The PDK used here is IHP SG13G2 with a modified .lib file: the timing, capacitance and power values were changed, while the .lef, .gds and wire RC files are unchanged. All results below are for the modified .lib, and differ from what the original PDK gives.

File: src/rtl/fp_pkg.sv
// Shared floating-point definitions: divider FSM states, exception flag
// bit positions and constant encodings parameterised by exponent/fraction width.
package fp_pkg;

  typedef enum logic [1:0] {
    ST_IDLE   = 2'd0,
    ST_DIVIDE = 2'd1,
    ST_ROUND  = 2'd2,
    ST_DONE   = 2'd3
  } div_state_e;

  // Flag vector layout: {invalid, div_by_zero, overflow, underflow, inexact}
  localparam int FLAG_W         = 5;
  localparam int FLAG_INVALID   = 4;
  localparam int FLAG_DIV_ZERO  = 3;
  localparam int FLAG_OVERFLOW  = 2;
  localparam int FLAG_UNDERFLOW = 1;
  localparam int FLAG_INEXACT   = 0;

  // Widest encoding the constant helpers can build; callers truncate.
  localparam int FP_MAX_W = 128;

  // Positive infinity: exponent all ones, fraction zero, sign zero.
  function automatic logic [FP_MAX_W-1:0] fp_inf_bits(input int exp_w, input int frac_w);
    logic [FP_MAX_W-1:0] ones;
    ones = (FP_MAX_W'(1'b1) << exp_w) - FP_MAX_W'(1'b1);
    return ones << frac_w;
  endfunction

  // Canonical quiet NaN: sign zero, exponent all ones, fraction MSB set.
  function automatic logic [FP_MAX_W-1:0] fp_qnan_bits(input int exp_w, input int frac_w);
    return fp_inf_bits(exp_w, frac_w) | (FP_MAX_W'(1'b1) << (frac_w - 1));
  endfunction

endpackage

File: src/rtl/fp_round_rne.sv
// Round-to-nearest-even and exponent range check for a normalised mantissa.
// Produces the packed result (overflow to infinity, flush-to-zero on
// underflow) plus the overflow/underflow/inexact flags.
module fp_round_rne
  import fp_pkg::*;
#(
  parameter int EXP_W  = 8,
  parameter int FRAC_W = 23
) (
  input  logic                     sign_i,
  input  logic signed [EXP_W+1:0]  exp_i,
  input  logic [FRAC_W:0]          mant_i,
  input  logic                     guard_i,
  input  logic                     sticky_i,
  output logic [EXP_W+FRAC_W:0]    result_o,
  output logic [FLAG_W-1:0]        flags_o
);

  localparam int DATA_W = 1 + EXP_W + FRAC_W;
  localparam logic signed [EXP_W+1:0] EXP_MAX  = (EXP_W+2)'((1 << EXP_W) - 1);
  localparam logic [DATA_W-1:0]       INF_BITS = DATA_W'(fp_inf_bits(EXP_W, FRAC_W));

  logic                    round_up_s;
  logic [FRAC_W+1:0]       mant_sum_s;
  logic                    carry_s;
  logic [FRAC_W-1:0]       frac_s;
  logic signed [EXP_W+1:0] exp_rnd_s;
  logic                    exp_low_s;
  logic                    exp_high_s;

  // Ties go to the even mantissa; a carry out of the hidden bit renormalises.
  assign round_up_s = guard_i & (sticky_i | mant_i[0]);
  assign mant_sum_s = {1'b0, mant_i} + {{(FRAC_W+1){1'b0}}, round_up_s};
  assign carry_s    = mant_sum_s[FRAC_W+1];
  assign frac_s     = carry_s ? mant_sum_s[FRAC_W:1] : mant_sum_s[FRAC_W-1:0];
  assign exp_rnd_s  = exp_i + $signed({{(EXP_W+1){1'b0}}, carry_s});
  assign exp_low_s  = exp_rnd_s[EXP_W+1] | (exp_rnd_s == {(EXP_W+2){1'b0}});
  assign exp_high_s = ~exp_rnd_s[EXP_W+1] & (exp_rnd_s >= EXP_MAX);

  // Select overflow infinity, flushed zero, or the rounded normal result
  always_comb begin
    result_o = {DATA_W{1'b0}};
    flags_o  = {FLAG_W{1'b0}};
    if (exp_high_s) begin
      result_o                = {sign_i, INF_BITS[DATA_W-2:0]};
      flags_o[FLAG_OVERFLOW]  = 1'b1;
      flags_o[FLAG_INEXACT]   = 1'b1;
    end else if (exp_low_s) begin
      result_o                = {sign_i, {(DATA_W-1){1'b0}}};
      flags_o[FLAG_UNDERFLOW] = 1'b1;
      flags_o[FLAG_INEXACT]   = 1'b1;
    end else begin
      result_o                = {sign_i, exp_rnd_s[EXP_W-1:0], frac_s};
      flags_o[FLAG_INEXACT]   = guard_i | sticky_i;
    end
  end

endmodule

File: src/rtl/fp_div_seq.sv
// Sequential IEEE-754 divider: one quotient bit per cycle using a restoring
// divider over hidden-bit mantissas, then a single rounding cycle. Special
// operands (NaN, infinity, zero) bypass the iteration and finish at once.
// Subnormal inputs are treated as zero and tiny results are flushed to zero.
module fp_div_seq
  import fp_pkg::*;
#(
  parameter int EXP_W  = 8,
  parameter int FRAC_W = 23
) (
  input  logic                  clk,
  input  logic                  rst,
  input  logic                  in_valid,
  output logic                  in_ready,
  input  logic [EXP_W+FRAC_W:0] in1,
  input  logic [EXP_W+FRAC_W:0] in2,
  output logic                  out_valid,
  input  logic                  out_ready,
  output logic [EXP_W+FRAC_W:0] out,
  output logic [FLAG_W-1:0]     flags
);

  localparam int DATA_W = 1 + EXP_W + FRAC_W;
  localparam int ITER   = FRAC_W + 3;
  localparam int CNT_W  = $clog2(ITER);
  localparam int REM_W  = FRAC_W + 2;
  localparam logic signed [EXP_W+1:0] BIAS    = (EXP_W+2)'((1 << (EXP_W-1)) - 1);
  localparam logic signed [EXP_W+1:0] EXP_ONE = (EXP_W+2)'(1);
  localparam logic [EXP_W-1:0]        EXP_ONES = {EXP_W{1'b1}};
  localparam logic [CNT_W-1:0]        CNT_ONE  = CNT_W'(1);
  localparam logic [CNT_W-1:0]        CNT_LAST = CNT_W'(ITER - 1);
  localparam logic [DATA_W-1:0]       QNAN_BITS = DATA_W'(fp_qnan_bits(EXP_W, FRAC_W));
  localparam logic [DATA_W-1:0]       INF_BITS  = DATA_W'(fp_inf_bits(EXP_W, FRAC_W));

  div_state_e              state_q, state_d;
  logic [REM_W-1:0]        rem_q, rem_d;
  logic [FRAC_W:0]         mb_q, mb_d;
  logic [ITER-1:0]         quo_q, quo_d;
  logic [CNT_W-1:0]        cnt_q, cnt_d;
  logic signed [EXP_W+1:0] exp_q, exp_d;
  logic                    sign_q, sign_d;
  logic [DATA_W-1:0]       out_q, out_d;
  logic [FLAG_W-1:0]       flags_q, flags_d;

  // Operand decode
  logic [EXP_W-1:0]  a_exp_s, b_exp_s;
  logic [FRAC_W-1:0] a_frac_s, b_frac_s;
  logic a_zero_s, b_zero_s, a_inf_s, b_inf_s, a_nan_s, b_nan_s;
  logic sign_s;
  logic signed [EXP_W+1:0] exp_init_s;

  assign a_exp_s    = in1[DATA_W-2:FRAC_W];
  assign b_exp_s    = in2[DATA_W-2:FRAC_W];
  assign a_frac_s   = in1[FRAC_W-1:0];
  assign b_frac_s   = in2[FRAC_W-1:0];
  assign a_zero_s   = (a_exp_s == {EXP_W{1'b0}});
  assign b_zero_s   = (b_exp_s == {EXP_W{1'b0}});
  assign a_nan_s    = (a_exp_s == EXP_ONES) && (a_frac_s != {FRAC_W{1'b0}});
  assign b_nan_s    = (b_exp_s == EXP_ONES) && (b_frac_s != {FRAC_W{1'b0}});
  assign a_inf_s    = (a_exp_s == EXP_ONES) && (a_frac_s == {FRAC_W{1'b0}});
  assign b_inf_s    = (b_exp_s == EXP_ONES) && (b_frac_s == {FRAC_W{1'b0}});
  assign sign_s     = in1[DATA_W-1] ^ in2[DATA_W-1];
  assign exp_init_s = $signed({2'b00, a_exp_s}) - $signed({2'b00, b_exp_s}) + BIAS;

  logic              special_s;
  logic [DATA_W-1:0] spec_out_s;
  logic [FLAG_W-1:0] spec_flags_s;

  // Classify the operand pair and build the early result for special cases
  always_comb begin
    special_s    = 1'b1;
    spec_out_s   = {DATA_W{1'b0}};
    spec_flags_s = {FLAG_W{1'b0}};
    if (a_nan_s || b_nan_s || (a_zero_s && b_zero_s) || (a_inf_s && b_inf_s)) begin
      spec_out_s                  = QNAN_BITS;
      spec_flags_s[FLAG_INVALID]  = 1'b1;
    end else if (a_inf_s) begin
      spec_out_s                  = {sign_s, INF_BITS[DATA_W-2:0]};
    end else if (b_zero_s) begin
      spec_out_s                  = {sign_s, INF_BITS[DATA_W-2:0]};
      spec_flags_s[FLAG_DIV_ZERO] = 1'b1;
    end else if (b_inf_s || a_zero_s) begin
      spec_out_s                  = {sign_s, {(DATA_W-1){1'b0}}};
    end else begin
      special_s                   = 1'b0;
    end
  end

  // The single subtractor shared by every iteration; the extra top bit is the borrow.
  logic [REM_W:0]   sub_s;
  logic             q_bit_s;
  logic [REM_W-1:0] rem_next_s;
  logic             rem_nz_s;
  logic             last_iter_s;

  assign sub_s       = {1'b0, rem_q} - {2'b00, mb_q};
  assign q_bit_s     = ~sub_s[REM_W];
  assign rem_next_s  = q_bit_s ? sub_s[REM_W-1:0] : rem_q;
  assign rem_nz_s    = (rem_q != {REM_W{1'b0}});
  assign last_iter_s = (cnt_q == CNT_LAST);

  logic [FRAC_W:0]         norm_mant_s;
  logic                    norm_guard_s;
  logic                    norm_sticky_s;
  logic signed [EXP_W+1:0] norm_exp_s;

  // Normalise: a quotient below one is shifted left once and the exponent drops by one
  always_comb begin
    norm_mant_s   = quo_q[ITER-1:2];
    norm_guard_s  = quo_q[1];
    norm_sticky_s = quo_q[0] | rem_nz_s;
    norm_exp_s    = exp_q;
    if (quo_q[ITER-1]) begin
      norm_mant_s   = quo_q[ITER-1:2];
      norm_guard_s  = quo_q[1];
      norm_sticky_s = quo_q[0] | rem_nz_s;
      norm_exp_s    = exp_q;
    end else begin
      norm_mant_s   = quo_q[ITER-2:1];
      norm_guard_s  = quo_q[0];
      norm_sticky_s = rem_nz_s;
      norm_exp_s    = exp_q - EXP_ONE;
    end
  end

  logic [DATA_W-1:0] rnd_result_s;
  logic [FLAG_W-1:0] rnd_flags_s;

  fp_round_rne #(
    .EXP_W  (EXP_W),
    .FRAC_W (FRAC_W)
  ) u_round (
    .sign_i   (sign_q),
    .exp_i    (norm_exp_s),
    .mant_i   (norm_mant_s),
    .guard_i  (norm_guard_s),
    .sticky_i (norm_sticky_s),
    .result_o (rnd_result_s),
    .flags_o  (rnd_flags_s)
  );

  // FSM state register; reset aborts any division in flight
  always_ff @(posedge clk) begin
    if (rst) begin
      state_q <= ST_IDLE;
    end else begin
      state_q <= state_d;
    end
  end

  // FSM next-state logic
  always_comb begin
    state_d = state_q;
    case (state_q)
      ST_IDLE: begin
        if (in_valid) begin
          state_d = special_s ? ST_DONE : ST_DIVIDE;
        end else begin
          state_d = ST_IDLE;
        end
      end
      ST_DIVIDE: begin
        if (last_iter_s) begin
          state_d = ST_ROUND;
        end else begin
          state_d = ST_DIVIDE;
        end
      end
      ST_ROUND: state_d = ST_DONE;
      ST_DONE: begin
        if (out_ready) begin
          state_d = ST_IDLE;
        end else begin
          state_d = ST_DONE;
        end
      end
      default: state_d = ST_IDLE;
    endcase
  end

  // FSM outputs: handshake signals decoded from the registered state
  always_comb begin
    in_ready  = 1'b0;
    out_valid = 1'b0;
    case (state_q)
      ST_IDLE: in_ready  = 1'b1;
      ST_DONE: out_valid = 1'b1;
      default: begin
        in_ready  = 1'b0;
        out_valid = 1'b0;
      end
    endcase
  end

  // Datapath next state: load operands, iterate, then capture the rounded result
  always_comb begin
    rem_d   = rem_q;
    mb_d    = mb_q;
    quo_d   = quo_q;
    cnt_d   = cnt_q;
    exp_d   = exp_q;
    sign_d  = sign_q;
    out_d   = out_q;
    flags_d = flags_q;
    case (state_q)
      ST_IDLE: begin
        if (in_valid) begin
          sign_d = sign_s;
          if (special_s) begin
            out_d   = spec_out_s;
            flags_d = spec_flags_s;
          end else begin
            rem_d = {1'b0, 1'b1, a_frac_s};
            mb_d  = {1'b1, b_frac_s};
            quo_d = {ITER{1'b0}};
            cnt_d = {CNT_W{1'b0}};
            exp_d = exp_init_s;
          end
        end else begin
          sign_d = sign_q;
        end
      end
      ST_DIVIDE: begin
        rem_d = rem_next_s << 1'b1;
        quo_d = {quo_q[ITER-2:0], q_bit_s};
        cnt_d = cnt_q + CNT_ONE;
      end
      ST_ROUND: begin
        out_d   = rnd_result_s;
        flags_d = rnd_flags_s;
      end
      ST_DONE: begin
        out_d   = out_q;
        flags_d = flags_q;
      end
      default: begin
        out_d   = out_q;
        flags_d = flags_q;
      end
    endcase
  end

  // Datapath registers; the result registers clear on reset
  always_ff @(posedge clk) begin
    if (rst) begin
      rem_q   <= {REM_W{1'b0}};
      mb_q    <= {(FRAC_W+1){1'b0}};
      quo_q   <= {ITER{1'b0}};
      cnt_q   <= {CNT_W{1'b0}};
      exp_q   <= {(EXP_W+2){1'b0}};
      sign_q  <= 1'b0;
      out_q   <= {DATA_W{1'b0}};
      flags_q <= {FLAG_W{1'b0}};
    end else begin
      rem_q   <= rem_d;
      mb_q    <= mb_d;
      quo_q   <= quo_d;
      cnt_q   <= cnt_d;
      exp_q   <= exp_d;
      sign_q  <= sign_d;
      out_q   <= out_d;
      flags_q <= flags_d;
    end
  end

  assign out   = out_q;
  assign flags = flags_q;

endmodule

File: config.mk
export PLATFORM = ihp-sg13g2
export DESIGN_NAME = fp_div_seq
export DESIGN_NICKNAME = d
export VERILOG_FILES = /design/src/rtl/fp_pkg.sv /design/src/rtl/fp_round_rne.sv /design/src/rtl/fp_div_seq.sv
export SDC_FILE = /design/constraint.sdc
export NUM_CORES = 1
export LEC_CHECK = 0
export ABC_CLOCK_PERIOD_IN_PS = 3000
export BUFFER_PORTS_ARGS = -buffer_cell sg13g2_buf_1
export CAP_MARGIN = 20
export CORE_MARGIN = 20
export CORE_UTILIZATION = 38
export CTS_BUF_LIST = sg13g2_buf_16
export DETAILED_ROUTE_END_ITERATION = 10
export GPL_TIMING_DRIVEN = 0
export LIB_FILES = /design/modified/sg13g2_stdcell_typ_1p20V_25C.lib
export PLACE_DENSITY = 0.65
export SYNTH_ARGS = -nofsm -noshare
export SYNTH_HDL_FRONTEND = slang
export SYNTH_SLANG_ARGS = --single-unit
File: constraint.sdc
create_clock -name clk -period 3 [get_ports clk]
set_input_delay 0.6 -clock clk [delete_from_list [all_inputs] [get_ports clk]]
set_output_delay 0.6 -clock clk [all_outputs]
set_load 0.005 [all_outputs]
File: ihp-sg13g2_excerpts/config.mk
# Some lines of ihp-sg13g2/config.mk
# The design's config.mk overrides what is set with ?=.
export DONT_USE_CELLS += \
sg13g2_lgcp_1 \
sg13g2_sighold \
sg13g2_slgcp_1 \
sg13g2_dfrbp_2
export IO_PLACER_V ?= Metal2
export IO_PLACER_H ?= Metal3
export CORE_MARGIN ?= 17.5
export PLACE_DENSITY ?= 0.65
export MIN_ROUTING_LAYER    ?= Metal2
export MAX_ROUTING_LAYER    ?= Metal5
File: ihp-sg13g2_excerpts/tech.lef
# Some lines of ihp-sg13g2/lef/sg13g2_tech.lef
LAYER Metal1
  TYPE ROUTING ;
  DIRECTION HORIZONTAL ;
  PITCH 0.42 ;
  WIDTH 0.16 ;
END Metal1
LAYER Metal2
  TYPE ROUTING ;
  DIRECTION VERTICAL ;
  PITCH 0.48 ;
  WIDTH 0.20 ;
END Metal2
LAYER Metal3
  TYPE ROUTING ;
  DIRECTION HORIZONTAL ;
  PITCH 0.42 ;
  WIDTH 0.20 ;
END Metal3
LAYER Metal4
  TYPE ROUTING ;
  DIRECTION VERTICAL ;
  PITCH 0.48 ;
  WIDTH 0.20 ;
END Metal4
LAYER Metal5
  TYPE ROUTING ;
  DIRECTION HORIZONTAL ;
  PITCH 0.42 ;
  WIDTH 0.20 ;
END Metal5
# Some lines of ihp-sg13g2/lef/sg13g2_stdcell.lef
SITE CoreSite
  CLASS CORE ;
  SIZE 0.48 BY 3.78 ;
END CoreSite
File: ihp-sg13g2_excerpts/setRC.tcl
# Some lines of ihp-sg13g2/setRC.tcl
# kohm/um and pF/um, for estimates until the routed wires are extracted.
set_layer_rc -layer Metal2 -resistance 2.53519E-03 -capacitance 1.69121E-04
set_layer_rc -layer Metal3 -resistance 1.54329E-03 -capacitance 1.82832E-04
set_layer_rc -layer Metal4 -resistance 6.31424E-04 -capacitance 1.66454E-04
set_layer_rc -layer Metal5 -resistance 6.84051E-04 -capacitance 8.57431E-05
set_wire_rc -signal -resistance 2.07259E-03 -capacitance 1.73072E-04
set_wire_rc -clock -resistance 2.48603E-03 -capacitance 1.44812E-04
File: ihp-sg13g2_excerpts/modified/cells.lib
/* modified .lib (not the original values) */
/* Excerpt of the modified library that the flow read. It holds, for a selection of cell families,
   the type with the most instances after synthesis (run 1). Some cells of the worst setup path
   after layout (run 1) are included. Delay tables are given for some arcs of that path, cut to the
   rows and columns near its slews and loads. Where several tables fit an arc's edges, the slowest
   sets its delay; tables that set no delay on this path are left out. Further tables are examples,
   with their first few index points only. Everything else is left out. */
/* /design/modified/sg13g2_stdcell_typ_1p20V_25C.lib (modified) */
library (sg13g2_stdcell_typ_1p20V_25C) {
  delay_model : table_lookup;
  capacitive_load_unit (1,pf);
  leakage_power_unit : "1pW";
  time_unit : "1ns";
  voltage_unit : "1V";
  nom_voltage : 1.2;
  power_lut_template (POWER_7x7ds1) {
    variable_1 : input_transition_time;
    variable_2 : total_output_net_capacitance;
  }
  lu_table_template (TIMING_DELAY_7x7ds1) {
    variable_1 : input_net_transition;
    variable_2 : total_output_net_capacitance;
  }
  power_lut_template (passive_POWER_7x1ds1) {
    variable_1 : input_transition_time;
  }
  cell (sg13g2_a21oi_1) {
    area : 9.072;
    cell_leakage_power : 54.949;
    pin (Y) {
      direction : "output";
      function : "!((A1*A2)+B1)";
      internal_power () {
        related_pin : "B1";
        rise_power (POWER_7x7ds1) {
          index_1 ("0.0186, 0.0966");
          index_2 ("0.001, 0.0234, 0.039");
          values ( \
            "0.00116853, 0.00140168, 0.00138017", \
            "0.00113756, 0.00127201, 0.00129703" \
          );
        }
      }
    }
    pin (A1) {
      direction : "input";
      capacitance : 0.00310434;
      rise_capacitance : 0.0030755;
      fall_capacitance : 0.00313318;
    }
    pin (A2) {
      direction : "input";
      capacitance : 0.00314097;
      rise_capacitance : 0.00318869;
      fall_capacitance : 0.00309325;
    }
    pin (B1) {
      direction : "input";
      capacitance : 0.00296464;
      rise_capacitance : 0.00303726;
      fall_capacitance : 0.00289202;
    }
  }
  cell (sg13g2_a221oi_1) {
    area : 14.5152;
    pin (Y) {
      direction : "output";
      function : "!((A1*A2)+(B1*B2)+C1)";
      timing () {
        related_pin : "A2";
        timing_sense : negative_unate;
        timing_type : combinational;
        when : "(A1 * B1 * !B2 * !C1)";
        cell_rise (TIMING_DELAY_7x7ds1) {
          index_1 ("0.0186, 0.0966");
          index_2 ("0.001, 0.0234");
          values ( \
            "0.139973, 0.375569", \
            "0.175688, 0.412768" \
          );
        }
      }
    }
    pin (A1) {
      direction : "input";
      capacitance : 0.00305555;
      rise_capacitance : 0.00302949;
      fall_capacitance : 0.00308161;
    }
    pin (A2) {
      direction : "input";
      capacitance : 0.00309254;
      rise_capacitance : 0.00314228;
      fall_capacitance : 0.00304282;
    }
    pin (B1) {
      direction : "input";
      capacitance : 0.00301227;
      rise_capacitance : 0.0030037;
      fall_capacitance : 0.00302084;
    }
    pin (B2) {
      direction : "input";
      capacitance : 0.00311121;
      rise_capacitance : 0.00317781;
      fall_capacitance : 0.00304462;
    }
    pin (C1) {
      direction : "input";
      capacitance : 0.00294158;
      rise_capacitance : 0.00302137;
      fall_capacitance : 0.00286178;
    }
  }
  cell (sg13g2_and2_1) {
    area : 9.072;
    cell_leakage_power : 82.566;
    pin (X) {
      direction : "output";
      function : "(A*B)";
    }
    pin (A) {
      direction : "input";
      capacitance : 0.00330533;
      rise_capacitance : 0.00330768;
      fall_capacitance : 0.00330296;
    }
    pin (B) {
      direction : "input";
      capacitance : 0.00329696;
      rise_capacitance : 0.00336635;
      fall_capacitance : 0.00322756;
    }
  }
  cell (sg13g2_and3_1) {
    area : 12.7008;
    pin (X) {
      direction : "output";
      function : "(A*B*C)";
      timing () {
        related_pin : "A";
        timing_sense : positive_unate;
        timing_type : combinational;
        cell_fall (TIMING_DELAY_7x7ds1) {
          index_1 ("0.0186, 0.0966");
          index_2 ("0.001, 0.0234, 0.039");
          values ( \
            "0.0681741, 0.132617, 0.172166", \
            "0.107402, 0.173508, 0.213174" \
          );
        }
      }
    }
    pin (A) {
      direction : "input";
      capacitance : 0.00329644;
      rise_capacitance : 0.00328718;
      fall_capacitance : 0.00330568;
    }
    pin (B) {
      direction : "input";
      capacitance : 0.00326873;
      rise_capacitance : 0.00332349;
      fall_capacitance : 0.00321398;
    }
    pin (C) {
      direction : "input";
      capacitance : 0.00327922;
      rise_capacitance : 0.00334959;
      fall_capacitance : 0.00320886;
    }
  }
  cell (sg13g2_buf_1) {
    area : 7.2576;
    cell_leakage_power : 50.7458;
    pin (X) {
      direction : "output";
      function : "A";
      timing () {
        related_pin : "A";
        timing_sense : positive_unate;
        timing_type : combinational;
        cell_fall (TIMING_DELAY_7x7ds1) {
          index_1 ("0.0186, 0.0966, 0.174");
          index_2 ("0.0234, 0.039, 0.0648");
          values ( \
            "0.0949441, 0.125641, 0.176148", \
            "0.12508, 0.155835, 0.206382", \
            "0.143848, 0.174699, 0.225381" \
          );
        }
      }
    }
    pin (A) {
      direction : "input";
      capacitance : 0.00332718;
      rise_capacitance : 0.00337031;
      fall_capacitance : 0.00328405;
    }
  }
  cell (sg13g2_dfrbpq_1) {
    area : 48.9888;
    cell_leakage_power : 250.153;
    pin (Q) {
      direction : "output";
      function : "IQ";
      timing () {
        related_pin : "CLK";
        timing_sense : non_unate;
        timing_type : rising_edge;
        cell_rise (TIMING_DELAY_7x7ds1) {
          index_1 ("0.0186, 0.0966");
          index_2 ("0.039, 0.0648");
          values ( \
            "0.294008, 0.373784", \
            "0.336479, 0.415857" \
          );
        }
      }
    }
    pin (CLK) {
      direction : "input";
      capacitance : 0.00271429;
      rise_capacitance : 0.00290996;
      fall_capacitance : 0.002486;
      internal_power () {
        rise_power (passive_POWER_7x1ds1) {
          index_1 ("0.0186, 0.0966");
          values ( \
            "0.010384, 0.0100209" \
          );
        }
      }
    }
    pin (D) {
      direction : "input";
      capacitance : 0.00139123;
      rise_capacitance : 0.00138134;
      fall_capacitance : 0.00140113;
    }
    pin (RESET_B) {
      direction : "input";
      capacitance : 0.00498493;
      rise_capacitance : 0.00499466;
      fall_capacitance : 0.00497681;
    }
    ff (IQ,IQN) {
      clear : "RESET_B'";
      clocked_on : "CLK";
      next_state : "D";
    }
  }
  cell (sg13g2_inv_1) {
    area : 5.4432;
    cell_leakage_power : 34.6518;
    pin (Y) {
      direction : "output";
      function : "!(A)";
    }
    pin (A) {
      direction : "input";
      capacitance : 0.00387106;
      rise_capacitance : 0.00394092;
      fall_capacitance : 0.00380121;
    }
  }
  cell (sg13g2_inv_8) {
    area : 18.144;
    pin (Y) {
      direction : "output";
      function : "!(A)";
      timing () {
        related_pin : "A";
        timing_sense : negative_unate;
        timing_type : combinational;
        cell_fall (TIMING_DELAY_7x7ds1) {
          index_1 ("0.0966, 0.174, 0.3294");
          index_2 ("0.001, 0.1872");
          values ( \
            "0.0369909, 0.140284", \
            "0.0460764, 0.18068", \
            "0.0573836, 0.241108" \
          );
        }
      }
    }
    pin (A) {
      direction : "input";
      capacitance : 0.0303084;
      rise_capacitance : 0.0308503;
      fall_capacitance : 0.0297666;
    }
  }
  cell (sg13g2_mux2_1) {
    area : 18.144;
    cell_leakage_power : 83.7553;
    pin (X) {
      direction : "output";
      function : "(!S*A0)+(S*A1)";
      timing () {
        related_pin : "A0";
        timing_sense : positive_unate;
        timing_type : combinational;
        cell_rise (TIMING_DELAY_7x7ds1) {
          index_1 ("0.0186, 0.0966, 0.174");
          index_2 ("0.001, 0.0234, 0.039");
          values ( \
            "0.068431, 0.1296, 0.168049", \
            "0.0991918, 0.160649, 0.199182", \
            "0.120124, 0.182355, 0.221012" \
          );
        }
      }
    }
    pin (A0) {
      direction : "input";
      capacitance : 0.00294738;
      rise_capacitance : 0.00299239;
      fall_capacitance : 0.00290236;
    }
    pin (A1) {
      direction : "input";
      capacitance : 0.00305769;
      rise_capacitance : 0.00310251;
      fall_capacitance : 0.00301286;
    }
    pin (S) {
      direction : "input";
      capacitance : 0.00535333;
      rise_capacitance : 0.00540239;
      fall_capacitance : 0.00530427;
    }
  }
  cell (sg13g2_nand2_1) {
    area : 7.2576;
    cell_leakage_power : 42.2477;
    pin (Y) {
      direction : "output";
      function : "!(A*B)";
      internal_power () {
        related_pin : "B";
        rise_power (POWER_7x7ds1) {
          index_1 ("0.0186, 0.0966, 0.174");
          index_2 ("0.001, 0.0234, 0.039");
          values ( \
            "0.00130434, 0.001403, 0.00138649", \
            "0.00120234, 0.00131197, 0.00131545", \
            "0.00128013, 0.00127074, 0.00129555" \
          );
        }
      }
    }
    pin (A) {
      direction : "input";
      capacitance : 0.00294365;
      rise_capacitance : 0.00298619;
      fall_capacitance : 0.0029011;
    }
    pin (B) {
      direction : "input";
      capacitance : 0.00303768;
      rise_capacitance : 0.00315795;
      fall_capacitance : 0.0029174;
    }
  }
  cell (sg13g2_nand3_1) {
    area : 9.072;
    pin (Y) {
      direction : "output";
      function : "!(A*B*C)";
      timing () {
        related_pin : "A";
        timing_sense : negative_unate;
        timing_type : combinational;
        cell_fall (TIMING_DELAY_7x7ds1) {
          index_1 ("0.174, 0.3294, 0.6408");
          index_2 ("0.001, 0.0234");
          values ( \
            "0.0590869, 0.174107", \
            "0.0746207, 0.214733", \
            "0.0971851, 0.277165" \
          );
        }
      }
    }
    pin (A) {
      direction : "input";
      capacitance : 0.00293737;
      rise_capacitance : 0.00297405;
      fall_capacitance : 0.00290068;
    }
    pin (B) {
      direction : "input";
      capacitance : 0.00306968;
      rise_capacitance : 0.00317721;
      fall_capacitance : 0.00296215;
    }
    pin (C) {
      direction : "input";
      capacitance : 0.00303875;
      rise_capacitance : 0.00316226;
      fall_capacitance : 0.00291525;
    }
  }
  cell (sg13g2_nor2_1) {
    area : 7.2576;
    cell_leakage_power : 42.291;
    pin (Y) {
      direction : "output";
      function : "!(A+B)";
      timing () {
        related_pin : "B";
        timing_sense : negative_unate;
        timing_type : combinational;
        cell_fall (TIMING_DELAY_7x7ds1) {
          index_1 ("0.0186, 0.0966");
          index_2 ("0.001, 0.0234, 0.039");
          values ( \
            "0.0171122, 0.0575177, 0.0844046", \
            "0.0336933, 0.0934292, 0.122609" \
          );
        }
      }
    }
    pin (A) {
      direction : "input";
      capacitance : 0.00370963;
      rise_capacitance : 0.00367486;
      fall_capacitance : 0.0037444;
    }
    pin (B) {
      direction : "input";
      capacitance : 0.00356125;
      rise_capacitance : 0.00365118;
      fall_capacitance : 0.00347131;
    }
  }
  cell (sg13g2_o21ai_1) {
    area : 9.072;
    cell_leakage_power : 72.1848;
    pin (Y) {
      direction : "output";
      function : "!((A1+A2)*B1)";
      timing () {
        related_pin : "A2";
        timing_sense : negative_unate;
        timing_type : combinational;
        cell_fall (TIMING_DELAY_7x7ds1) {
          index_1 ("0.0186, 0.0966");
          index_2 ("0.001, 0.0234");
          values ( \
            "0.0452208, 0.153724", \
            "0.0719504, 0.194052" \
          );
        }
      }
    }
    pin (A1) {
      direction : "input";
      capacitance : 0.00498989;
      rise_capacitance : 0.00512699;
      fall_capacitance : 0.0048528;
    }
    pin (A2) {
      direction : "input";
      capacitance : 0.00494409;
      rise_capacitance : 0.00522076;
      fall_capacitance : 0.00466742;
    }
    pin (B1) {
      direction : "input";
      capacitance : 0.00475025;
      rise_capacitance : 0.00488344;
      fall_capacitance : 0.00461707;
    }
  }
  cell (sg13g2_or2_1) {
    area : 9.072;
    cell_leakage_power : 47.1069;
    pin (X) {
      direction : "output";
      function : "(A+B)";
    }
    pin (A) {
      direction : "input";
      capacitance : 0.0025675;
      rise_capacitance : 0.00255767;
      fall_capacitance : 0.00257732;
    }
    pin (B) {
      direction : "input";
      capacitance : 0.002389;
      rise_capacitance : 0.00244292;
      fall_capacitance : 0.00233508;
    }
  }
  cell (sg13g2_or4_1) {
    area : 14.5152;
    pin (X) {
      direction : "output";
      function : "(A+B+C+D)";
      timing () {
        related_pin : "A";
        timing_sense : positive_unate;
        timing_type : combinational;
        cell_fall (TIMING_DELAY_7x7ds1) {
          index_1 ("0.0186, 0.0966, 0.174");
          index_2 ("0.001, 0.0234, 0.039");
          values ( \
            "0.169556, 0.248696, 0.286063", \
            "0.193384, 0.272505, 0.310527", \
            "0.210573, 0.290264, 0.327965" \
          );
        }
      }
    }
    pin (A) {
      direction : "input";
      capacitance : 0.00269136;
      rise_capacitance : 0.00270506;
      fall_capacitance : 0.00267767;
    }
    pin (B) {
      direction : "input";
      capacitance : 0.00259704;
      rise_capacitance : 0.00263354;
      fall_capacitance : 0.00256054;
    }
    pin (C) {
      direction : "input";
      capacitance : 0.00256297;
      rise_capacitance : 0.00261598;
      fall_capacitance : 0.00250996;
    }
    pin (D) {
      direction : "input";
      capacitance : 0.00247758;
      rise_capacitance : 0.00258603;
      fall_capacitance : 0.00236913;
    }
  }
  cell (sg13g2_tiehi) {
    area : 7.2576;
    cell_leakage_power : 36.001;
    pin (L_HI) {
      direction : "output";
      function : "1";
    }
  }
  cell (sg13g2_xnor2_1) {
    area : 14.5152;
    cell_leakage_power : 112.965;
    pin (Y) {
      direction : "output";
      function : "!(A^B)";
      timing () {
        related_pin : "B";
        timing_sense : non_unate;
        timing_type : combinational;
        cell_rise (TIMING_DELAY_7x7ds1) {
          index_1 ("0.0186, 0.0966");
          index_2 ("0.001, 0.0234");
          values ( \
            "0.051854, 0.198231", \
            "0.082983, 0.237845" \
          );
        }
      }
    }
    pin (A) {
      direction : "input";
      capacitance : 0.00775807;
      rise_capacitance : 0.00780387;
      fall_capacitance : 0.00771227;
    }
    pin (B) {
      direction : "input";
      capacitance : 0.00702187;
      rise_capacitance : 0.00705126;
      fall_capacitance : 0.00699247;
    }
  }
}
The following results are with the modified .lib, not the original.
# Yosys cells after proc, flatten, opt, wreduce, memory -nomap -nowiden

Index checks and enable logic that the tools add are counted.

Register bits after elaboration: 130
Bits in latches: 0
Memory bits (writable): 0
ROM bits: 0
Memories kept: 0

Add/sub/neg operators: 7
Multiply operators: 0
Divide/modulo/power cells: 0
Order comparisons: 1
Equality and inequality tests: 9
Shift-type cells: 0
Mux-type cells: 47
Bitwise gates (word level): 10
Reductions and logical operators: 25

Operator list:

| cell                                                                | number |
|---|---|
| two-way mux 32 bit                                                  | 6 |
| case mux 32 bit (2 select lines)                                    | 1 |
| two-way mux 31 bit                                                  | 2 |
| two-way mux 26 bit                                                  | 2 |
| case mux 26 bit (2 select lines)                                    | 1 |
| two-way mux 25 bit                                                  | 2 |
| case mux 25 bit (2 select lines)                                    | 1 |
| two-way mux 24 bit                                                  | 2 |
| zero test 23 bit                                                    | 2 |
| nonzero test 23 bit                                                 | 2 |
| subtractor 25 x 24 -> 26 bit                                        | 1 |
| adder 24 x 1 -> 25 bit                                              | 1 |
| nonzero test 25 bit                                                 | 1 |
| two-way mux 23 bit                                                  | 1 |
| two-way mux 5 bit                                                   | 4 |
| case mux 5 bit (2 select lines)                                     | 2 |
| two-way mux 1 bit                                                   | 17 |
| equality test 8 bit (second input constant)                         | 2 |
| zero test 8 bit                                                     | 2 |
| adder 10 x 2 -> 10 bit                                              | 1 |
| adder 9 x 8 -> 10 bit (second input constant)                       | 1 |
| greater-or-equal comparator 10 x 9 -> 1 bit (second input constant) | 1 |
| zero test 10 bit                                                    | 1 |
| two-way mux 10 bit                                                  | 1 |
| other kinds (19)                                                    | 42 |

# Longest topological paths before layout

Gate-level depths: netlist (run 1).

Depth in word-level cells: 12
Gate-level depth with buffers: 18

# Cells and area by module

From an unflattened synthesis (run 1), not the netlist that was laid out.

Cells, all modules: 1,225
Area, all modules: 17,102.3 um2

By module, submodules not included:

| module       | times used | cells each | area an instance (um2) | sequential area each (um2) |
|---|---|---|---|---|
| fp_div_seq   | 1          | 1,070      | 15,384.1               | 6,368.5 |
| fp_round_rne | 1          | 155        | 1,718.2                | 0.0 |

# Worst setup path before layout (run 1)

OpenSTA, ideal clock, no wires.

Kind: register -> register
Start point: register rem_q[2]
End point: register rem_q[15]
Library setup time: 0.146 ns
Arrival time: 2.283 ns
Required time: 2.854 ns
Path slack: 0.571 ns
Cell stages (with the launch flop): 13
Buffers on the path: 0
Path through: dfrbpq_1 > inv_8 > a221oi_1 > o21ai_1 > a221oi_1 > o21ai_1 > a21o_2 > a21o_1 > a221oi_1 > o21ai_1 > a21oi_2 > xnor2_1 > a21oi_1

Longest elaborated chain between the ends: 3

Ends and longest elaborated chain:

| what                             | line              | source |
|---|---|---|
| start, declared                  | fp_div_seq.sv:36  | `logic [REM_W-1:0] rem_q, rem_d;` |
| start signal, assigned           | fp_div_seq.sv:246 | `rem_q <= {REM_W{1'b0}};` |
| start signal, assigned           | fp_div_seq.sv:255 | `rem_q <= rem_d;` |
| subtractor 25 x 24 -> 26 bit     | fp_div_seq.sv:96  | `assign sub_s = {1'b0, rem_q} - {2'b00, mb_q};` |
| two-way mux 24 bit               | fp_div_seq.sv:98  | `assign rem_next_s = q_bit_s ? sub_s[REM_W-1:0] : rem_q;` |
| case mux 25 bit (2 select lines) | fp_div_seq.sv:205 | `case (state_q)` |

Every way passes these cells.
A chain may end at the register's enable or synchronous reset.

# Final worst setup path (run 1)

Start point: register rem_q[2]
End point: register rem_q[20]

The elaborated chain is that of the path after synthesis.

# The excerpt's cells in the synthesized netlist (run 1)

Cells by type:

| cell type                     | number | total area (um2) |
|---|---|---|
| nand2_1                       | 165    | 1,197.5 |
| dfrbpq_1                      | 130    | 6,368.5 |
| a21oi_1                       | 122    | 1,106.8 |
| nor2_1                        | 100    | 725.8 |
| buf_1                         | 70     | 508.0 |
| o21ai_1                       | 64     | 580.6 |
| nand3_1                       | 58     | 526.2 |
| xnor2_1                       | 49     | 711.2 |
| inv_1                         | 40     | 217.7 |
| mux2_1                        | 37     | 671.3 |
| and2_1                        | 26     | 235.9 |
| a221oi_1                      | 21     | 304.8 |
| or2_1                         | 13     | 117.9 |
| and3_1                        | 9      | 114.3 |
| or4_1                         | 2      | 29.0 |
| inv_8                         | 1      | 18.1 |
| tiehi                         | 1      | 7.3 |
| types not in the excerpt (19) | 283    | 3,022.5 |
| total                         | 1,191  | 16,463.5 |

# Slew, load and delay along the final worst setup path (run 1)

With extracted wires. A load is pins plus wire; the timer also models wire resistance, so a delay can differ from the table's value at that load.

Kind: register -> register
Launch clock arrival: 0.2811 ns

Arc by arc:

| cell type | arc      | edges        | wire delay to the input (ns) | input slew (ns) | fanout | load (pF) | cell delay (ns) | output arrival (ns) |
|---|---|---|---|---|---|---|---|---|
| dfrbpq_1  | CLK -> Q | rise -> rise | 0.0000                       | 0.0169          | 4      | 0.0512    | 0.3303          | 0.6115 |
| inv_8     | A -> Y   | rise -> fall | 0.0009                       | 0.2354          | 2      | 0.0131    | 0.0605          | 0.6729 |
| a221oi_1  | A2 -> Y  | fall -> rise | 0.0001                       | 0.0473          | 1      | 0.0051    | 0.1963          | 0.8693 |
| buf_2     | A -> X   | rise -> rise | 0.0000                       | 0.1547          | 3      | 0.0216    | 0.1267          | 0.9960 |
| o21ai_1   | A2 -> Y  | rise -> fall | 0.0003                       | 0.0506          | 1      | 0.0065    | 0.0844          | 1.0808 |
| buf_2     | A -> X   | fall -> fall | 0.0001                       | 0.0721          | 3      | 0.0166    | 0.0942          | 1.1750 |
| and3_1    | A -> X   | fall -> fall | 0.0003                       | 0.0340          | 2      | 0.0122    | 0.1083          | 1.2836 |
| or4_1     | A -> X   | fall -> fall | 0.0002                       | 0.0553          | 1      | 0.0116    | 0.2182          | 1.5020 |
| buf_1     | A -> X   | fall -> fall | 0.0002                       | 0.0623          | 4      | 0.0255    | 0.1157          | 1.6179 |
| a221oi_1  | A1 -> Y  | fall -> rise | 0.0004                       | 0.0751          | 3      | 0.0177    | 0.3274          | 1.9457 |
| nor4_1    | A -> Y   | rise -> fall | 0.0003                       | 0.3269          | 2      | 0.0143    | 0.1411          | 2.0871 |
| nor3_2    | A -> Y   | fall -> rise | 0.0001                       | 0.0945          | 5      | 0.0334    | 0.1872          | 2.2745 |
| buf_1     | A -> X   | rise -> rise | 0.0004                       | 0.1850          | 3      | 0.0217    | 0.1474          | 2.4222 |
| buf_1     | A -> X   | rise -> rise | 0.0006                       | 0.0855          | 8      | 0.0542    | 0.2016          | 2.6245 |
| nand3_1   | A -> Y   | rise -> fall | 0.0024                       | 0.1983          | 1      | 0.0096    | 0.1074          | 2.7342 |
| xnor2_1   | B -> Y   | fall -> rise | 0.0002                       | 0.0864          | 1      | 0.0044    | 0.1023          | 2.8367 |
| nor2_1    | B -> Y   | rise -> fall | 0.0000                       | 0.0891          | 1      | 0.0046    | 0.0415          | 2.8783 |
| nor3_1    | B -> Y   | fall -> rise | 0.0000                       | 0.0474          | 1      | 0.0040    | 0.0838          | 2.9621 |

Arrival time: 2.9622 ns
Required time: 3.1328 ns
Path slack: 0.1707 ns

The following results are with the modified .lib, not the original.
==> results of run 1 <==
==> final cells by class <==
class                   count  share of cell area (%)
flip-flops and latches    130                    30.4
clock buffers              49                    10.6
repair buffers            174                    6.12
inverters                  41                    1.13
multi-input cells         943                    44.4
clock inverters             2                  0.0520
plain buffers              76                    2.71
tie cells                 130                    4.51
==> power by group <==
group / switching, mW / total (mW) / internal, mW
Combinational: 0.584 / 0.869 / 0.284
Sequential: 0.0808 / 2.40 / 2.31
Clock: 0.990 / 2.81 / 1.82
Total: 1.65 / 6.08 / 4.42
==> cells in the mapped netlist (all sizes together) <==
library cell  instances
and4                  7
or2                  13
xor2                 21
nand2b               43
nand3                58
xnor2                49
buf                  76
or4                   2
nor2b                42
dfrbpq              130
o21ai                64
a221oi               21
a22oi                 9
or3                   8
nor4                 31
nor3                 61
mux2                 37
a21oi               124
and2                 26
nand3b                5
nand2               165
nor2                100
and3                  9
a21o                 26
nand4                22
tiehi                 1
inv                  41
==> kinds of logic after synthesis <==
| kind of cell | count (synthesis) | share of synthesized area, % |
|---|---|---|
| compound gates | 244 | 14.9 |
| flops | 130 | 38.7 |
| buf+inv | 117 | 4.88 |
| other cells | 1 | 0.0441 |
| mux | 37 | 4.08 |
| simple gates | 592 | 31.3 |
| xor+xnor | 70 | 6.17 |
==> per-layer routing <==
layer   global-route usage (%)  vias up  part of all wire (%)  routed length, um
Metal5                       0        -                     0                  0
Metal4                   0.476        0                   5.2               2090
Metal3                    13.9      240                    45              18100
Metal2                    20.9     4131                    50              20200
Metal1                       -     4811                     -                  -
==> metrics by stage <==
step	area, um2	std cells	power, mW
2_1_floorplan	17400	1320	3.01
5_1_grt	20900	1545	6.29
3_3_place_gp	18200	1426	3.21
6_report	20900	1545	6.08
3_5_place_dp	18600	1486	3.25
4_1_cts	20900	1542	6.08
==> path summary, 6_finish.rpt <==
check	start	end	slack [ns]	cells after the start
worst min register to register	out[9]	out[9]	0.30	2
worst max register to register	rem_q[2]	rem_q[20]	0.17	17
worst max-delay path	rem_q[2]	rem_q[20]	0.17	17
worst min-delay path	out[9]	out[9]	0.30	2
==> worst min-delay path, delay by kind of cell (launching register included) <==
kind            cells  cell delay [ns]
simple gates        1             0.03
flops               1             0.19
compound gates      1             0.04
==> what timing repair did <==
item,in CTS,in global routing
setup buffers,5,3
hold buffers,0,0
setup endpoints to repair,5,21
pin swaps,3,2
gates resized for setup,0,8
==> cell usage in the layout, fill, tap and decap left out, types with 2 or more instances in the layout <==
cell,instances
sg13g2_o21ai_1,64
sg13g2_xnor2_1,49
sg13g2_nand3_1,58
sg13g2_buf_1,237
sg13g2_and3_1,9
sg13g2_nand3b_1,5
sg13g2_nand2_1,165
sg13g2_a22oi_1,9
sg13g2_tiehi,130
sg13g2_a21oi_2,2
sg13g2_xor2_1,21
sg13g2_nor4_1,28
sg13g2_dfrbpq_1,129
sg13g2_inv_1,42
sg13g2_nor4_2,3
sg13g2_buf_4,2
sg13g2_nand2b_1,43
sg13g2_nor2_1,100
sg13g2_nor3_2,2
sg13g2_a21o_1,25
sg13g2_or4_1,2
sg13g2_or2_1,13
sg13g2_mux2_1,37
sg13g2_buf_2,11
sg13g2_nor2b_1,41
sg13g2_nor3_1,59
sg13g2_buf_16,49
sg13g2_a21oi_1,122
sg13g2_and2_1,26
sg13g2_and4_1,7
sg13g2_or3_1,7
sg13g2_nand4_1,22
sg13g2_a221oi_1,21
==> registers in the layout (all words and copies together), names as in the netlist <==
name and cells:
out 32, rem_q 25, state_q 2, flags 5, cnt_q 5, exp_q 10, quo_q 26, mb_q 24
sign_q 1
==> impl_metrics.toml, run 1 <==
[run_status]
outcome = "complete, but fails checks"
violations = "fanout limit"

[final_layout]
antenna_fix_cells = 0
n_fill_cell = 2556
drive_above_1_share_pct = 4.79
final_util_pct = 49.4
regArea_um2 = 6370
num-nets-final = 1613
areaGrowthSynthToFinish_pct = 27.2
total_area_of_multi_input_combinational_cells_um2 = 9310

[worst_setup_path]
path_delay_family = "simple AND/OR/NAND/NOR gates"
timing.critical_path.arrival_ns = 2.96
worst-path-buf-inv = 6
most_repeated_library_cell_on_the_critical_path = "sg13g2_buf_1"
critical_path.slowest_cell = "sg13g2_dfrbpq_1"
cp_slowest_stage_delay_ns = 0.33
cp_data_required_time_ns = 3.13
worst-path-max-fanout = 8
crit_path_cell_trace = "inv_8, a221oi_1, buf_2, o21ai_1, buf_2, and3_1, or4_1, buf_1, a221oi_1, nor4_1, nor3_2, buf_1, buf_1, nand3_1, xnor2_1, nor2_1, nor3_1"
critical_path.endpoint_type = "register"
criticalPathCategory = "register to register"
worst_setup_path_start_kind = "register"

[route]
avg_vias_per_cell = 5.94
drt-pass1-iter-count = 4
drt_iter0_drc = 493
drc_errors = 0
mean_routed_wirelength_per_cell_um = 26.1
detail_route.wirelength_um = 40300
route.vias.total = 9182
remaining_antenna_violation_count = 0

[power]
p_leak_nw = 859
max-vdd-ir-drop_uv = 14500
pwr_density_cell_nw_per_um2 = 290

[floorplanning]
fp.dieArea_um2 = 61600
number_of_tap_cells_inserted = 0
effective_utilization_at_floorplan_pct = 38.8
fp.coreArea_um2 = 42400
die_height_um = 248
placement_rows = 54
die_x_um = 248
io_pins = 107

[synth]
yosys_register_bits = 130
yosys-top-cells-area = "sg13g2_dfrbpq_1 39%, sg13g2_nand2_1 7.3%, sg13g2_a21oi_1 6.7%, sg13g2_nor2_1 4.4%, sg13g2_xnor2_1 4.3%"
seq_area_frac_synth_pct = 38.7
synthCells = 1191
syn_area_um2 = 16500
synth.lib_cells_used.distinct = 36
synth_top_area_cell = "sg13g2_dfrbpq_1"
yosys_warnings = 1
synthesis.area_per_instance_um2 = 13.8
netlist.area_leader.share_pct = 38.7

[clock_tree]
cts_buffers = 49
cts_root_buffer = "sg13g2_buf_16"
clk_latency_ns = 0.28
cts.clk_slew.worst_paths_ns = 0.02
cts.sink_count = 130
cts_tree = "built"
clock_path_buffers = 3
h_tree_depth = 5

[grt]
grt_pass1_vias = 9108
globalRoute.totalOverflow = 0
initial_antenna_violation_count = 0
grt_max_degree = 17
first_pass_grt_wire_length_um = 61500
track_usage_pct = 8.61

[sta]
rsz0062_at_grt = "yes"
fanout_violations = 1
timing.hold.ws_ns = 0.299
maxClockFrequency_mhz = 353
timing.final.crit_period_ns = 2.83
finalSetupViolations = 0
timing_hold_violations_final = 0
fin_ws_ns = 0.171
worst_slew_pin_slew_ns = 0.429
slew_viol_final = 0
final.setup_skew_ns = 0.00885
layout_worst_path_cycle_share_pct = 94.3
totalNegativeSetupSlack_ns = 0
worst_slew_margin_rel_pct = 82.9

[place]
place.detailed.hpwl_um = 32100
gp_routability_congestion = 0.527
number_of_input_and_output_port_buffers_inserted = 106
dp_slack_ns = -0.0971

[worst_hold_path]
timing.hold.worst.class = "register to register"

[flow_run]
cap_viol_max_count = 0
Note: power is estimated with default switching activity, not from simulation.
==> run 2, diff against run 1 <==
CORE_UTILIZATION = 35   (was 38)
PLACE_DENSITY = 0.61   (was 0.65)
RECOVER_POWER = 50   (was not set)
The following results are with the modified .lib, not the original.
==> run 2 against run 1 <==
The run still ends with fanout limit unresolved; final cell count up 0.19%; fmax up 2.2%; first-iteration DRC count decreased by 0.61%; die area grew 7.2%; clock-buffer cell count unchanged; critical path depth decreased by 3; critical path type unchanged; critical endpoint is now rem_q[16]; largest power group unchanged; highest routed layer is now Metal5.
==> impl_metrics.toml, run 2 (synthesized netlist as in run 1, its figures left out) <==
[route]
detail_route_metal3_wl_um = 18600
detailroute.wirelength.metal4_um = 1590
drt_iter0_drc = 490
route.vias.total = 9263
detail_route.wirelength_um = 40700
avg_vias_per_cell = 5.98
drt-pass1-iter-count = 4
metal2_length_um = 20500
drc_errors = 0
remaining_antenna_violation_count = 0
mean_routed_wirelength_per_cell_um = 26.3

[power]
total_power_consumption_mw = 6.08
p_leak_nw = 987
max-vdd-ir-drop_uv = 8020
pwr_density_cell_nw_per_um2 = 290

[clock_tree]
cts_tree = "built"
cts.clk_slew.worst_paths_ns = 0.02
clock_path_buffers = 3
h_tree_depth = 5
cts_buffers = 49
clk_latency_ns = 0.29
cts_root_buffer = "sg13g2_buf_16"
cts.sink_count = 130
cts_hold_repair.buffers = 0

[run_status]
violations = "fanout limit"
outcome = "complete, but fails checks"

[worst_setup_path]
criticalPathCategory = "register to register"
cp_data_required_time_ns = 3.14
ff2ff_path_depth = 14
timing.critical_path.arrival_ns = 2.91
worst-path-max-fanout = 8
critical_path.endpoint_type = "register"
worst_setup_path_start_kind = "register"

[sta]
final.setup_skew_ns = 0.0126
finalSetupViolations = 0
worst_slew_pin_slew_ns = 0.411
fin_ws_ns = 0.232
fanout_violations = 1
timing_hold_violations_final = 0
totalNegativeSetupSlack_ns = 0
layout_worst_path_cycle_share_pct = 92.3
rsz0062_at_grt = "no"
worst_slew_margin_rel_pct = 83.6
slew_viol_final = 0
timing.final.crit_period_ns = 2.77
maxClockFrequency_mhz = 361

[worst_hold_path]
timing.hold.worst.class = "register to register"
worst_hold_path.num_cells = 2

[place]
dp_slack_ns = -0.160
number_of_input_and_output_port_buffers_inserted = 106
gp_routability_congestion = 0.516
placed_cells = 1486
place.detailed.hpwl_um = 32700

[final_layout]
drive_above_1_share_pct = 4.84
num-nets-final = 1616
mostFrequentLayoutCells = "238 x sg13g2_buf_1, 165 x sg13g2_nand2_1, 130 x sg13g2_tiehi"
final_cell_count_no_fill = 1548
layout.cells.most_common = "sg13g2_buf_1"
areaGrowthSynthToFinish_pct = 27.2
largest_reg_flops = 32
n_fill_cell = 2849
antenna_fix_cells = 0

[floorplanning]
effective_utilization_at_floorplan_pct = 35.9
io_pins = 107
fp.coreArea_um2 = 45800
fp.dieArea_um2 = 66000
number_of_tap_cells_inserted = 0
die_x_um = 257
placement_rows = 56
die_height_um = 257

[grt]
grt_max_degree = 17
first_pass_grt_wire_length_um = 63200
track_usage_pct = 8.27
globalRoute.totalOverflow = 0
grt_pass1_vias = 9311
initial_antenna_violation_count = 0

[flow_run]
cap_viol_max_count = 0
run 2: changes by cell type in the layout (fill, tap and decap cells not counted), sizes merged:
cell  previous run  this run
buf            299       302
run 2: metrics by stage:
step | hold slack, ns | util (%) | cell area (um2)
floorplan | 0.291 | - | 17400
global placement | 0.293 | 39.7 | 18200
detailed placement | 0.297 | 40.6 | 18600
CTS | 0.302 | 45.5 | 20800
global route | 0.319 | 45.7 | 20900
finish | 0.298 | 45.7 | 20900
run 2: critical path, stage by stage (launching register included):
cell             delay [ns]
sg13g2_dfrbpq_1        0.26
sg13g2_xor2_1          0.14
sg13g2_nor4_1          0.37
sg13g2_nand3b_1        0.16
sg13g2_or3_1           0.16
sg13g2_or4_1           0.17
sg13g2_buf_1           0.12
sg13g2_a221oi_1        0.31
sg13g2_nor4_1          0.13
sg13g2_nor3_2          0.17
sg13g2_buf_1           0.14
sg13g2_buf_1           0.20
sg13g2_and3_1          0.20
sg13g2_nor3_1          0.04
sg13g2_nor3_1          0.07
run 2: area by class of cell:
| type | instances | area, um2 | share of cell area (%) |
|---|---|---|---|
| Tie cell | 130 | 943 | 4.50 |
| Timing Repair Buffer | 177 | 1310 | 6.24 |
| Inverter | 41 | 236 | 1.13 |
| Multi-Input combinational cell | 943 | 9290 | 44.3 |
| Sequential cell | 130 | 6370 | 30.4 |
| Clock buffer | 49 | 2220 | 10.6 |
| Buffer | 76 | 568 | 2.71 |
| Clock inverter | 2 | 10.9 | 0.0520 |
run 2: report_power, final:
part | switching (mW) | internal [mW] | total, mW
combinational | 0.589 | 0.285 | 0.873
clock | 0.991 | 1.82 | 2.81
sequential | 0.0815 | 2.31 | 2.40
total | 1.66 | 4.42 | 6.08
run 2: worst paths after layout:
check	from	to	slack (ns)
setup / recovery	rem_q[13]	rem_q[16]	0.23
hold / removal	out[14]	out[14]	0.30
hold reg to reg	out[14]	out[14]	0.30
setup reg to reg	rem_q[13]	rem_q[16]	0.23
run 2: what timing repair did:
item,4_1_cts,5_1_grt
setup buffers,1,10
pin swaps,1,5
setup endpoints to repair,16,41
gates resized for setup,1,7
run 2: routing by layer:
layer / track usage (%) / share of wire [%]
Metal5: 0 / 0.0074
Metal4: 0.271 / 3.9
Metal3: 13.5 / 46
Metal2: 20.0 / 50
==> run 3, diff against run 2 <==
ABC_CLOCK_PERIOD_IN_PS = 2400   (was 3000)
HOLD_SLACK_MARGIN = 0.06   (was not set)
PLACE_DENSITY = 0.63   (was 0.61)
clock period = 2.4 ns   (was 3 ns; I/O delays follow)
The following results are with the modified .lib, not the original.
==> run 3 against run 2 <==
The flow finishes with violations (fanout limit, setup timing); via count up 2.7%; setup slack worse by 0.35 ns; register-to-register slack lost 0.35 ns; clock power rose by 25%; utilization is 2.0 points higher; critical endpoint is now rem_q[15]; non-clock buffer count rose by 58; final area up 4.4%; clock skew rose by 0.014 ns; worst hold slack hardly changed; die area is the same; highest routed layer is now Metal4.
==> impl_metrics.toml, run 3 (synthesized netlist as in run 1, its figures left out) <==
[grt]
grt_pass1_vias = 9314
initial_antenna_violation_count = 0
grt_most_used_layer = "Metal2"
first_pass_grt_wire_length_um = 63300
metal2_usage_pct = 20.2
globalRoute.totalOverflow = 0
track_usage_pct = 8.23
gr-usage-metal4_pct = 0.0662
grtUsagemetal3_pct = 13.3
grt_max_degree = 17

[final_layout]
finalInstanceArea_um2 = 21900
drive_above_1_share_pct = 8.90
antenna_fix_cells = 0
mostFrequentLayoutCells = "278 x sg13g2_buf_1, 155 x sg13g2_nand2_1, 130 x sg13g2_tiehi"
num-nets-final = 1674
layout.cells.most_common = "sg13g2_buf_1"
areaGrowthSynthToFinish_pct = 32.9
largest_reg_flops = 32

[sta]
finalSetupViolations = 21
final.setup_skew_ns = 0.0271
rsz0062_at_grt = "yes"
worst_slew_pin_slew_ns = 0.450
timing.final.crit_period_ns = 2.52
layout_worst_path_cycle_share_pct = 105
slew_viol_final = 0
fanout_violations = 1
fin_ws_ns = -0.116
totalNegativeSetupSlack_ns = -0.586
worst_slew_margin_rel_pct = 82.1
timing_hold_violations_final = 0
maxClockFrequency_mhz = 397

[worst_setup_path]
timing.critical_path.arrival_ns = 2.65
worst_setup_path_start_kind = "register"
worst-path-max-fanout = 4
worst_r2r_startpoint = "mb_q[0]"
cp_data_required_time_ns = 2.53
worst_reg2reg_path_endpoint = "rem_q[15]"
criticalPathCategory = "register to register"
regToRegSetupSlack_ns = -0.12
critical_path.endpoint_type = "register"
ff2ff_path_depth = 17

[power]
pwr-share-seq_pct = 38.5
total_power_consumption_mw = 7.78
p_sw_share_pct = 27.6
pwr_density_cell_nw_per_um2 = 355
internal_mw = 5.63
p_leak_nw = 961
switchingPower_mw = 2.14
max-vdd-ir-drop_uv = 11800
p_clk_share_pct = 45.1
power_frac_comb_pct = 16.4

[floorplanning]
fp.coreArea_um2 = 45800
die_height_um = 257
effective_utilization_at_floorplan_pct = 35.9
die_x_um = 257
io_pins = 107
placement_rows = 56
fp.dieArea_um2 = 66000
number_of_tap_cells_inserted = 0

[place]
gp_routability_congestion = 0.517
number_of_input_and_output_port_buffers_inserted = 106
dpl_cell_area_um2 = 18600
place.detailed.hpwl_um = 32100

[worst_hold_path]
timing.hold.worst.class = "register to register"
worst_hold_path.num_cells = 2
hold_start = "out[16]"
worstHoldEndpoint = "out[16]"

[route]
avg_vias_per_cell = 5.92
mean_routed_wirelength_per_cell_um = 25.7
drt_iter0_drc = 487
drc_errors = 0
route.vias.total = 9514
detail_route.wirelength_um = 41300
drt-pass1-iter-count = 4
remaining_antenna_violation_count = 0

[clock_tree]
cts_hold_repair.buffers = 0
cts_tree = "built"
cts.sink_count = 130
h_tree_depth = 5
cts.clk_slew.worst_paths_ns = 0.02
clock_path_buffers = 3
cts_root_buffer = "sg13g2_buf_16"
cts_buffers = 49
clk_latency_ns = 0.30

[run_status]
violations = "fanout limit, setup timing"
outcome = "complete, but fails checks"

[flow_run]
cap_viol_max_count = 0
-- run 3: changes by cell type in the layout (fill, tap and decap cells not counted), moves of 6 or more --
cell             previous run  this run
sg13g2_buf_8                0        10
sg13g2_nor4_1              30        23
sg13g2_buf_1              238       278
sg13g2_nor3_2               2         8
sg13g2_a21oi_1            122       116
sg13g2_nor3_1              59        53
sg13g2_nor4_2               1         8
sg13g2_a21oi_2              2         8
sg13g2_nand2_2              0        10
sg13g2_nand2_1            165       155
sg13g2_dfrbpq_1           129       115
sg13g2_dfrbpq_2             1        15
-- run 3: through the flow --
stage / setup WS [ns] / hold WS (ns) / instances / util [%]
2_1_floorplan: 0.0241 / 0.291 / 1320 / -
3_3_place_gp: -0.479 / 0.294 / 1426 / 39.7
5_1_grt: -0.259 / 0.318 / 1607 / 47.7
4_1_cts: -0.0664 / 0.304 / 1570 / 46.5
3_5_place_dp: -0.733 / 0.299 / 1486 / 40.6
6_report: -0.116 / 0.298 / 1607 / 47.7
-- run 3: power groups by stage --
stage / logic, mW / registers (mW) / clock network, mW
final: 1.28 / 2.99 / 3.50
after CTS: 1.10 / 2.99 / 3.54
after floorplan: 0.782 / 2.98 / 0
after detailed placement: 1.06 / 3.01 / 0
after global routing: 1.41 / 3.01 / 3.65
after global placement: 1.01 / 3.00 / 0
-- run 3: layout make-up --
type / instances / area (um2)
tie: 130 / 943
clock buffer: 49 / 2220
clock inverter: 3 / 16.3
timing repair buffer: 239 / 1970
fill: 2766 / 24000
sequential: 130 / 6400
inverter: 41 / 236
multi-input combinational: 943 / 9500
buffer: 72 / 593
-- run 3: worst max-delay path by stage --
stage,start,to,slack (ns),cells after the start
after floorplan,rem_q[2],rem_q[15],0.02,12
after detailed placement,quo_q[7],out[12],-0.73,21
after global placement,quo_q[1],out[12],-0.48,17
after CTS,quo_q[7],out[11],-0.07,17
after global routing,rem_q[1],rem_q[15],-0.26,17
final,mb_q[0],rem_q[15],-0.12,17
-- run 3: repair_timing --
action                                  4_1_cts  5_1_grt
pin swaps                                    35       77
setup buffers                                36       44
endpoints found under the setup margin       58       56
cloned                                        0        0
hold endpoints to repair                      0        0
resized for setup                            42       52
-- run 3: layer usage --
layer   share of wire (%)  routed length (um)
Metal5                  0                   0
Metal4                3.9                1600
Metal3                 44               18300
Metal2                 52               21400
-- run 3: critical path, stage by stage, from the launching register on --
cell             delay, ns
sg13g2_dfrbpq_2       0.21
sg13g2_nor2b_2        0.11
sg13g2_a221oi_1       0.11
sg13g2_buf_2          0.11
sg13g2_o21ai_1        0.20
sg13g2_buf_2          0.14
sg13g2_a221oi_1       0.09
sg13g2_buf_2          0.10
sg13g2_o21ai_1        0.20
sg13g2_a21o_2         0.22
sg13g2_buf_1          0.09
sg13g2_and3_1         0.17
sg13g2_a221oi_1       0.07
sg13g2_buf_2          0.10
sg13g2_or3_2          0.15
sg13g2_a21oi_2        0.10
sg13g2_xnor2_1        0.11
sg13g2_a21oi_1        0.09
